--- config.mk ---
export PLATFORM = asap7
export DESIGN_NAME = scan_mux
export DESIGN_NICKNAME = d
export VERILOG_FILES = /design/src/rtl/scan_mux.sv
export SDC_FILE = /design/constraint.sdc
export NUM_CORES = 1
export LEC_CHECK = 0
export BUFFER_PORTS_ARGS = -buffer_cell BUFx2_ASAP7_75t_R
export CAP_MARGIN = 20
export CORE_MARGIN = 1.5
export CORE_UTILIZATION = 53
export CORNER = TC
export CTS_BUF_LIST = BUFx16f_ASAP7_75t_R
export CTS_CLUSTER_SIZE = 8
export DETAILED_ROUTE_END_ITERATION = 8
export GPL_ROUTABILITY_DRIVEN = 0
export PLACE_DENSITY = 0.77
export SYNTH_ARGS = -nofsm -noshare
export SYNTH_HDL_FRONTEND = slang
export SYNTH_SLANG_ARGS = --single-unit
--- constraint.sdc ---
# times in ps, capacitances in fF
create_clock -name clk -period 340 [get_ports clk]
set_clock_uncertainty 5 [all_clocks]
set_input_delay 68 -clock clk [delete_from_list [all_inputs] [get_ports clk]]
set_output_delay 68 -clock clk [all_outputs]
set_load 0.5 [all_outputs]
--- src/rtl/scan_mux.sv ---
// scan_mux: registered N-channel multiplexer with a manual mode and an
// automatic scan mode.
//
// Manual mode forwards the channel named by sel. Scan mode walks the channels
// enabled in mask, staying DWELL cycles on each one. After visiting the
// highest enabled channel it returns to the lowest, and wrap pulses on that
// return. All outputs are registered, so a sample taken at edge n shows up
// just after edge n.
//
// Ports:
//   clk        - clock; all state changes on its rising edge
//   rst        - synchronous active-high reset
//   din        - NCH packed channels; channel k is din[k*WIDTH +: WIDTH]
//   sel        - channel index used in manual mode
//   mode       - 0 = manual select, 1 = automatic scan
//   en         - block enable; when low the outputs hold and dout_valid drops
//   mask       - scan-mode channel enables; bit k includes channel k
//   dout       - selected sample (registered)
//   dout_ch    - index of the channel that drives dout
//   dout_valid - dout/dout_ch hold a legal sample
//   wrap       - one-cycle pulse when the scan pointer wraps around
module scan_mux #(
  parameter int WIDTH = 1,
  parameter int NCH   = 4,
  parameter int DWELL = 1,
  localparam int SELW = (NCH > 1) ? $clog2(NCH) : 1
) (
  input  logic                   clk,
  input  logic                   rst,
  input  logic [NCH*WIDTH-1:0]   din,
  input  logic [SELW-1:0]        sel,
  input  logic                   mode,
  input  logic                   en,
  input  logic [NCH-1:0]         mask,
  output logic [WIDTH-1:0]       dout,
  output logic [SELW-1:0]        dout_ch,
  output logic                   dout_valid,
  output logic                   wrap
);

  localparam int CW = (DWELL > 1) ? $clog2(DWELL) : 1;

  typedef enum logic [1:0] {
    IDLE   = 2'd0,
    MANUAL = 2'd1,
    SCAN   = 2'd2
  } state_e;

  state_e            state_q, state_d;
  logic [SELW-1:0]   ptr_q, ptr_d;
  logic [CW-1:0]     cnt_q, cnt_d;
  logic              empty_q, empty_d;
  logic [WIDTH-1:0]  dout_q, dout_d;
  logic [SELW-1:0]   ch_q, ch_d;
  logic              valid_q, valid_d;
  logic              wrap_q, wrap_d;

  logic [SELW-1:0]   lowIdx;
  logic [SELW-1:0]   nextIdx;
  logic              ptrOn;
  logic [SELW-1:0]   pickIdx;
  logic              pickLive;
  logic [WIDTH-1:0]  pickData;

  // Scan helpers. lowIdx is the lowest enabled channel. nextIdx is the next
  // enabled channel above the pointer, or lowIdx when no such channel exists.
  // ptrOn tells whether the current pointer channel is still enabled.
  always_comb begin
    lowIdx  = '0;
    nextIdx = '0;
    ptrOn   = 1'b0;
    for (int k = NCH - 1; k >= 0; k--) begin
      if (mask[k]) begin
        lowIdx = SELW'(k);
      end
    end
    nextIdx = lowIdx;
    for (int k = NCH - 1; k >= 0; k--) begin
      if (mask[k] && (k > int'(ptr_q))) begin
        nextIdx = SELW'(k);
      end
    end
    for (int k = 0; k < NCH; k++) begin
      if (ptr_q == SELW'(k)) begin
        ptrOn = mask[k];
      end
    end
  end

  // Next-state decision. Each branch picks the channel index to report
  // (pickIdx) and whether that index yields a legal sample (pickLive). The
  // data mux at the end of the block then fills in dout. In IDLE, dout and
  // dout_ch keep their previous values.
  always_comb begin
    state_d  = state_q;
    ptr_d    = ptr_q;
    cnt_d    = cnt_q;
    empty_d  = empty_q;
    dout_d   = dout_q;
    ch_d     = ch_q;
    valid_d  = 1'b0;
    wrap_d   = 1'b0;
    pickIdx  = ptr_q;
    pickLive = 1'b0;
    pickData = '0;

    if (!en) begin
      state_d = IDLE;
      empty_d = 1'b0;
    end else if (!mode) begin
      state_d  = MANUAL;
      empty_d  = 1'b0;
      pickIdx  = sel;
      pickLive = (int'(sel) < NCH);
      ch_d     = sel;
    end else begin
      state_d = SCAN;
      if (mask == '0) begin
        // Nothing to scan: hold the pointer. The next non-empty cycle
        // restarts from the lowest enabled channel.
        empty_d = 1'b1;
        ch_d    = ptr_q;
      end else if ((state_q != SCAN) || empty_q) begin
        empty_d  = 1'b0;
        ptr_d    = lowIdx;
        cnt_d    = '0;
        pickIdx  = lowIdx;
        pickLive = 1'b1;
        ch_d     = lowIdx;
      end else if (cnt_q == CW'(DWELL - 1)) begin
        // Dwell finished: move to the next enabled channel, using the mask
        // as it stands on this cycle.
        ptr_d    = nextIdx;
        cnt_d    = '0;
        wrap_d   = (nextIdx <= ptr_q);
        pickIdx  = nextIdx;
        pickLive = 1'b1;
        ch_d     = nextIdx;
      end else begin
        // Mid-dwell: stay on this channel even if it was masked off meanwhile.
        cnt_d    = cnt_q + 1'b1;
        pickIdx  = ptr_q;
        pickLive = ptrOn;
        ch_d     = ptr_q;
      end
    end

    for (int k = 0; k < NCH; k++) begin
      if (pickIdx == SELW'(k)) begin
        pickData = din[k*WIDTH +: WIDTH];
      end
    end

    if (state_d != IDLE) begin
      dout_d = pickLive ? pickData : '0;
    end
    valid_d = pickLive;
  end

  // The state, the scan pointer, the dwell counter and the registered
  // outputs all live in this one block.
  always_ff @(posedge clk) begin
    if (rst) begin
      state_q <= IDLE;
      ptr_q   <= '0;
      cnt_q   <= '0;
      empty_q <= 1'b0;
      dout_q  <= '0;
      ch_q    <= '0;
      valid_q <= 1'b0;
      wrap_q  <= 1'b0;
    end else begin
      state_q <= state_d;
      ptr_q   <= ptr_d;
      cnt_q   <= cnt_d;
      empty_q <= empty_d;
      dout_q  <= dout_d;
      ch_q    <= ch_d;
      valid_q <= valid_d;
      wrap_q  <= wrap_d;
    end
  end

  assign dout       = dout_q;
  assign dout_ch    = ch_q;
  assign dout_valid = valid_q;
  assign wrap       = wrap_q;

endmodule

==> out/results.tsv, run 1 <==
metric	value	unit
synthesis-to-layout area growth	27.68	%
Synth cell types	26	
Final Critical Period	292.3	ps
final worst slack	47.74	ps
Leak	11.82	nW
starting density of the core	55.64	%
Die Area	55.97	µm²
Synth Cell Area	10.64	µm²
PwrDens	10510	nW/µm²
# fillers	100	
Worst path slowest cell	DFFHQNx1	
die span in y	7.481	µm
Switching Power	31.04	µW
slew margin rel.	78.23	%
hold buffers post-CTS	0	
critical path cell sequence	NOR2x1, OR3x1, OR5x1, NAND2x1, AO221x1, AO32x2	
dominant synthesized flop cell	DFFHQNx1	
initial DRC count	35	
final hold violations	0	
Max FO, Critical Path	6	
Net Sw Frac	21.73	%
r2r setup slk	48	ps
placed inst area	12.57	µm²
Post-CTS Setup Inserts	0	
final hold slack	44.55	ps
Tot GR Track Use	4.832	%
drt drc	0	
Gate power share	16.6	%
CP Capture Type	flip-flop	
Yosys reg bits	10	
Max stage delay on crit path	77	ps
fraction of registers with async set/reset	0	%
Tcrit/Tclk final	85.96	%
status	completed	
max frequency	3422	MHz
cell internal pwr	111.8	µW
CTS tree	built	
sequential area share after synthesis	27.40	%
critical path arrival	309	ps
RSZ-0062 raised after global routing	false	
Max Cap Viol	0	
Via density	6.245	
Yosys warnings	1	
largest net degree at the start of global routing	8	
final setup fails	0	
most frequent cells after synthesis	INVx1, DFFHQNx1, AND2x2, OA21x2, AND3x1	
WL final	218	µm
Cells after DPL	143	
largest cells by area after synthesis	DFFHQNx1, OA21x2, INVx1	
Reg area	2.916	µm²
CTS max path bufs	2	
DP Worst Slack	12.81	ps
Max IR drop VDD	3.449	mV
first-pass GRT wire length	355	µm
Routed Antenna Nets	0	
Root Driver	BUFx16f	
Port-buffer cells	18	
Synth top area share	27.40	%
cell with the most instances after synthesis	INVx1	
fin area	13.59	µm²
vias in the first global route	877	
max-slew violations	0	
drt pass-1 iters	2	
final setup TNS	0	ps
clock network power share	56.3	%
Crit Path Class	flip-flop to flip-flop	
cts bufs inserted	3	
Worst-Skew Late Latency	35	ps
Layout Nets	130	
startpoint types	flip-flop	
row count	16	
worst min path class	input port to flip-flop	
layout cell share with drive strength beyond 1	43.48	%
Sequential Power Share	27.1	%
worst slew pin tran	69.67	ps
clk slew on worst S/H paths	8	ps
die width	7.481	µm
CTS sink cnt	10	
CTS resizes	0	
cell taking the most area after synthesis	DFFHQNx1	
CORE AREA	19.13	µm²
WP data required	357	ps
Post-Layout Cell Count	147	
syn_nets	109	
hpwl dp	174.6	µm
Power Total	142.8	µW
Syn Inst Count	95	
multi-input logic area	6.269	µm²
number of I/O pins	19	
post-layout util	71.04	%
GRT overflow	0	
via count	918	
WL per Instance	1.483	µm
Avg Cell Area, Syn	0.1120	µm²
H-tree depth	1	
Antenna Cells	0	
layout make-up:
class,count,share of cell area (%)
inverter,18,5.794
timing repair buffer,22,12.23
sequential,10,21.46
tap,32,6.867
clock inverter,1,0.4292
multi-input combinational,61,46.14
clock buffer,3,7.082
cells by family after synthesis:
group,count (synthesis),synth area share (%)
buf+inv,24,13.70
flops,10,27.40
compound gates,24,27.53
simple gates,37,31.37
registers in the layout, summed over array words and instances, names as in the netlist:
register,cells
ptr_q,2
state_q,2
wrap,1
dout_valid,1
dout_ch,2
dout,1
empty_q,1
layer usage:
metal | track usage [%] | part of all wire [%] | vias to the layer above | wire [µm]
M1 | - | - | 364 | -
M2 | 9.524 | 38 | 475 | 83
M3 | 9.639 | 47 | 65 | 103
M4 | 2.172 | 8.7 | 14 | 19
M5 | 2.209 | 5.0 | 0 | 11
M6 | 0 | 0 | 0 | 0
M7 | 0 | 0 | - | 0
cell usage in the layout, fill, tap and decap left out, types with 2 or more instances in the layout:
cell type and count:
OA21x2 8, INVx1 18, AO21x1 5, BUFx3 4
NAND2x1 5, DFFHQNx1 10, AO221x1 2, BUFx16f 3
NOR2x1 5, BUFx2 18, OR4x1 2, OA211x2 2
OR3x1 6, AND3x1 7, AND2x2 8
power groups by stage:
stage | combinational [mW] | sequential [mW] | clock (mW)
floorplan | 0.0191 | 0.0387 | 0
global placement | 0.0233 | 0.0393 | 0
detailed placement | 0.0235 | 0.0394 | 0
CTS | 0.0236 | 0.0387 | 0.0806
global route | 0.0247 | 0.0388 | 0.0823
finish | 0.0237 | 0.0387 | 0.0804
path summary, 6_finish.rpt:
check | start | end | depth (start not counted)
worst max-delay path | ptr_q[0] | dout | 6
worst min-delay path | rst | ptr_q[1] | 2
worst max register to register | ptr_q[0] | dout | 6
worst min register to register | dout_ch[1] | dout_ch[1] | 2
critical path, delay by kind of cell (launching register included):
family           cells  cell delay, ps
AO/OA/AOI/OAI        2              56
flip-flops           1              77
AND/OR/NAND/NOR      4             140
Note: power is estimated with default switching activity, not from simulation.
==> run 2, diff against run 1 <==
Settings changed: MAX_ROUTING_LAYER set to M5.
==> out/results.tsv, run 2 (synthesis results as in run 1) <==
metric	value	unit
CORE AREA	19.13	µm²
RSZ-0062 raised after global routing	false	
Max IR drop VDD	3.989	mV
row count	16	
drt drc	0	
largest net degree at the start of global routing	8	
max-slew violations	0	
first-pass GRT wire length	379	µm
worst slew pin tran	69.48	ps
status	completed	
H-tree depth	1	
CTS sink cnt	10	
via count	889	
worst min path class	input port to flip-flop	
number of I/O pins	19	
Die Area	55.97	µm²
Leak	11.82	nW
CTS tree	built	
Max FO, Critical Path	6	
most frequent cells in the layout	INVx1, BUFx2, DFFHQNx1	
final hold slack	44.78	ps
# fillers	118	
drt pass-1 iters	2	
Tcrit/Tclk final	85.61	%
hold buffers post-CTS	0	
GRT overflow	0	
CTS max path bufs	2	
starting density of the core	55.64	%
Antenna Cells	0	
Worst path slowest cell	DFFHQNx1	
multi-input logic area	6.269	µm²
Final Critical Period	291.1	ps
max frequency	3436	MHz
critical path cell sequence	NOR2x1, OR3x1, OR5x1, NAND2x1, AO221x1, AO32x2	
synthesis-to-layout area growth	27.68	%
delay-heaviest family, CP	simple AND/OR/NAND/NOR gates	
final hold violations	0	
critical path arrival	308	ps
Post-Layout Cell Count	147	
cts bufs inserted	3	
post-layout util	71.04	%
startpoint types	flip-flop	
Max stage delay on crit path	77	ps
initial DRC count	19	
CTS resizes	0	
Reg area	2.916	µm²
PwrDens	10520	nW/µm²
Buf/Inv on CP	0	
vias in the first global route	895	
hpwl dp	180.8	µm
Worst-Skew Late Latency	35	ps
die span in y	7.481	µm
die width	7.481	µm
WL final	228	µm
Port-buffer cells	18	
WL per Instance	1.551	µm
slew margin rel.	78.29	%
final setup TNS	0	ps
CP Capture Type	flip-flop	
Max Cap Viol	0	
Via density	6.048	
Cells after DPL	143	
Post-CTS Setup Inserts	0	
Root Driver	BUFx16f	
Crit Path Class	flip-flop to flip-flop	
Layout Nets	130	
clk slew on worst S/H paths	8	ps
layout cell share with drive strength beyond 1	43.48	%
Tot GR Track Use	6.758	%
WP data required	357	ps
Routed Antenna Nets	0	
final setup fails	0	
==> run 2: cell type report <==
| class | count | area share (%) |
|---|---|---|
| timing repair buffer | 22 | 12.23 |
| multi-input combinational | 61 | 46.14 |
| sequential | 10 | 21.46 |
| tap | 32 | 6.867 |
| inverter | 18 | 5.794 |
| clock inverter | 1 | 0.4292 |
| clock buffer | 3 | 7.082 |
==> run 2: worst paths after layout <==
check,from,to,slack (ps),cells past startpoint
worst max register to register,ptr_q[0],dout,49,6
worst min-delay path,rst,ptr_q[1],45,2
worst max-delay path,ptr_q[0],dout,49,6
worst min register to register,dout,dout,68,2
==> run 2: metrics by stage <==
step	total power [mW]	cell area, µm²	setup slack, ps
2_1_floorplan	0.05778	10.64	29.84
5_1_grt	0.1466	13.59	41.12
6_report	0.1429	13.59	48.93
3_3_place_gp	0.06261	12.57	13.88
3_5_place_dp	0.06285	12.57	12.64
4_1_cts	0.1435	13.59	49.32
==> run 2: where the power goes <==
group	total [mW]	leakage [nW]	switching [mW]	internal, mW
clock	0.0805	1.59	0.0189	0.0616
sequential	0.0387	2.23	0.00132	0.0374
combinational	0.0237	8.01	0.0109	0.0128
==> run 2: routing by layer <==
layer  up-vias  wire length [µm]  track usage (%)
M1         364                 -                -
M2         454                91            10.66
M3          53               107            10.41
M4          18                15            1.955
M5           0                12            2.209
M6           0                 0                -
M7           -                 0                -
==> run 2: worst reg2reg max path, stage by stage, from the launching register on <==
cell and delay (ps):
DFFHQNx1 77, NOR2x1 28, OR3x1 35, OR5x1 56, NAND2x1 21, AO221x1 29
AO32x2 27
==> run 3, diff against run 2 <==
Settings changed: CAP_MARGIN 20 to 10, CTS_BUF_LIST BUFx16f_ASAP7_75t_R to unset, REMOVE_ABC_BUFFERS set to 1.
==> out/results.tsv, run 3 (synthesis results as in run 1) <==
metric	value	unit
status	completed	
Worst-Skew Late Latency	39	ps
CTS max path bufs	2	
Max IR drop VDD	2.059	mV
Post-Layout Cell Count	146	
Crit Path Class	flip-flop to flip-flop	
initial DRC count	14	
Via density	5.959	
row count	16	
starting density of the core	55.64	%
layout cell share with drive strength beyond 1	42.98	%
Tcrit/Tclk final	85.26	%
first-pass GRT wire length	360	µm
Max FO, Critical Path	6	
hold buffers post-CTS	0	
critical path arrival	322	ps
worst min path class	input port to flip-flop	
startpoint types	flip-flop	
CTS resizes	0	
Hold Crit Start	rst	
H-tree depth	1	
crit path launch	ptr_q[0]	
Routed Antenna Nets	0	
most common cell after layout, fill and taps aside	BUFx2	
r2r startpoint	ptr_q[0]	
slew margin rel.	78.46	%
die span in y	7.481	µm
WL per Instance	1.411	µm
final setup TNS	0	ps
M4 WL post-DR	19	µm
via count	870	
CTS tree	built	
CORE AREA	19.13	µm²
WP data required	372	ps
PwrDens	6434	nW/µm²
die width	7.481	µm
max-slew violations	0	
Max Cap Viol	0	
CTS sink cnt	10	
Root Driver	BUFx2	
Post-CTS Setup Inserts	0	
WL final	206	µm
RSZ-0062 raised after global routing	false	
Tot GR Track Use	6.073	%
number of I/O pins	19	
Port-buffer cells	18	
drt pass-1 iters	2	
most frequent cells in the layout	BUFx2, INVx1, DFFHQNx1	
drt drc	0	
largest net degree at the start of global routing	8	
highest metal used	M5	
clk slew on worst S/H paths	19	ps
GRT overflow	0	
Layout Nets	130	
Leak	10.44	nW
M3 WL	95	µm
final hold violations	0	
max frequency	3450	MHz
Antenna Cells	0	
worst slew pin tran	68.93	ps
synthesis-to-layout area growth	20.14	%
vias in the first global route	846	
Final Critical Period	289.9	ps
cts bufs inserted	3	
Die Area	55.97	µm²
CP Capture Type	flip-flop	
M2 wire length	81	µm
r2r setup slk	50	ps
Cells after DPL	143	
final setup fails	0	
hpwl dp	175.2	µm
## run 3: cell count changes in the layout (fill, tap and decap cells not counted)
cell     previous run  this run
BUFx2              18        21
BUFx16f             3         0
INVx2               1         0
## run 3: area by class of cell
| type | count | area, µm² |
|---|---|---|
| clock buffer | 3 | 0.2187 |
| inverter | 18 | 0.7873 |
| tap | 32 | 0.9331 |
| fill | 104 | 6.342 |
| multi-input combinational | 61 | 6.269 |
| timing repair buffer | 22 | 1.662 |
| sequential | 10 | 2.916 |
## run 3: per-stage QoR
step / hold slack, ps / instance area, µm² / total power [mW] / util, % / setup WS, ps
2_1_floorplan: 58.69 / 9.973 / 0.05466 / - / 45.72
3_3_place_gp: 66.70 / 12.57 / 0.06266 / 65.70 / 15.66
3_5_place_dp: 67.31 / 12.57 / 0.06279 / 65.70 / 12.79
4_1_cts: 38.65 / 12.79 / 0.08245 / 66.84 / 50.99
5_1_grt: 37.95 / 12.79 / 0.08495 / 66.84 / 43.11
6_report: 38.27 / 12.79 / 0.08226 / 66.84 / 50.12
## run 3: path summary, 6_finish.rpt
check | endpoint | cells past startpoint
worst max-delay path | dout | 6
worst min-delay path | ptr_q[1] | 2
worst max register to register | dout | 6
worst min register to register | dout | 2
## run 3: per-layer routing
layer / track usage [%] / up-vias
M1: - / 363
M2: 9.956 / 434
M3: 9.365 / 58
M4: 1.810 / 15
M5: 1.473 / 0
M6: - / 0
M7: - / -
## run 3: critical path, cell delays in order, from the launching register on
cell and delay [ps]:
DFFHQNx1 80, NOR2x1 26, OR3x1 35, OR5x1 56, AND3x1 22, AO221x1 29, AO32x2 34
## run 3: power breakdown
part           switching, mW  internal (mW)  total [mW]  leakage [nW]
clock                 0.0115        0.00909      0.0206         0.205
combinational         0.0108         0.0128      0.0236          8.01
sequential           0.00128         0.0368      0.0380          2.23
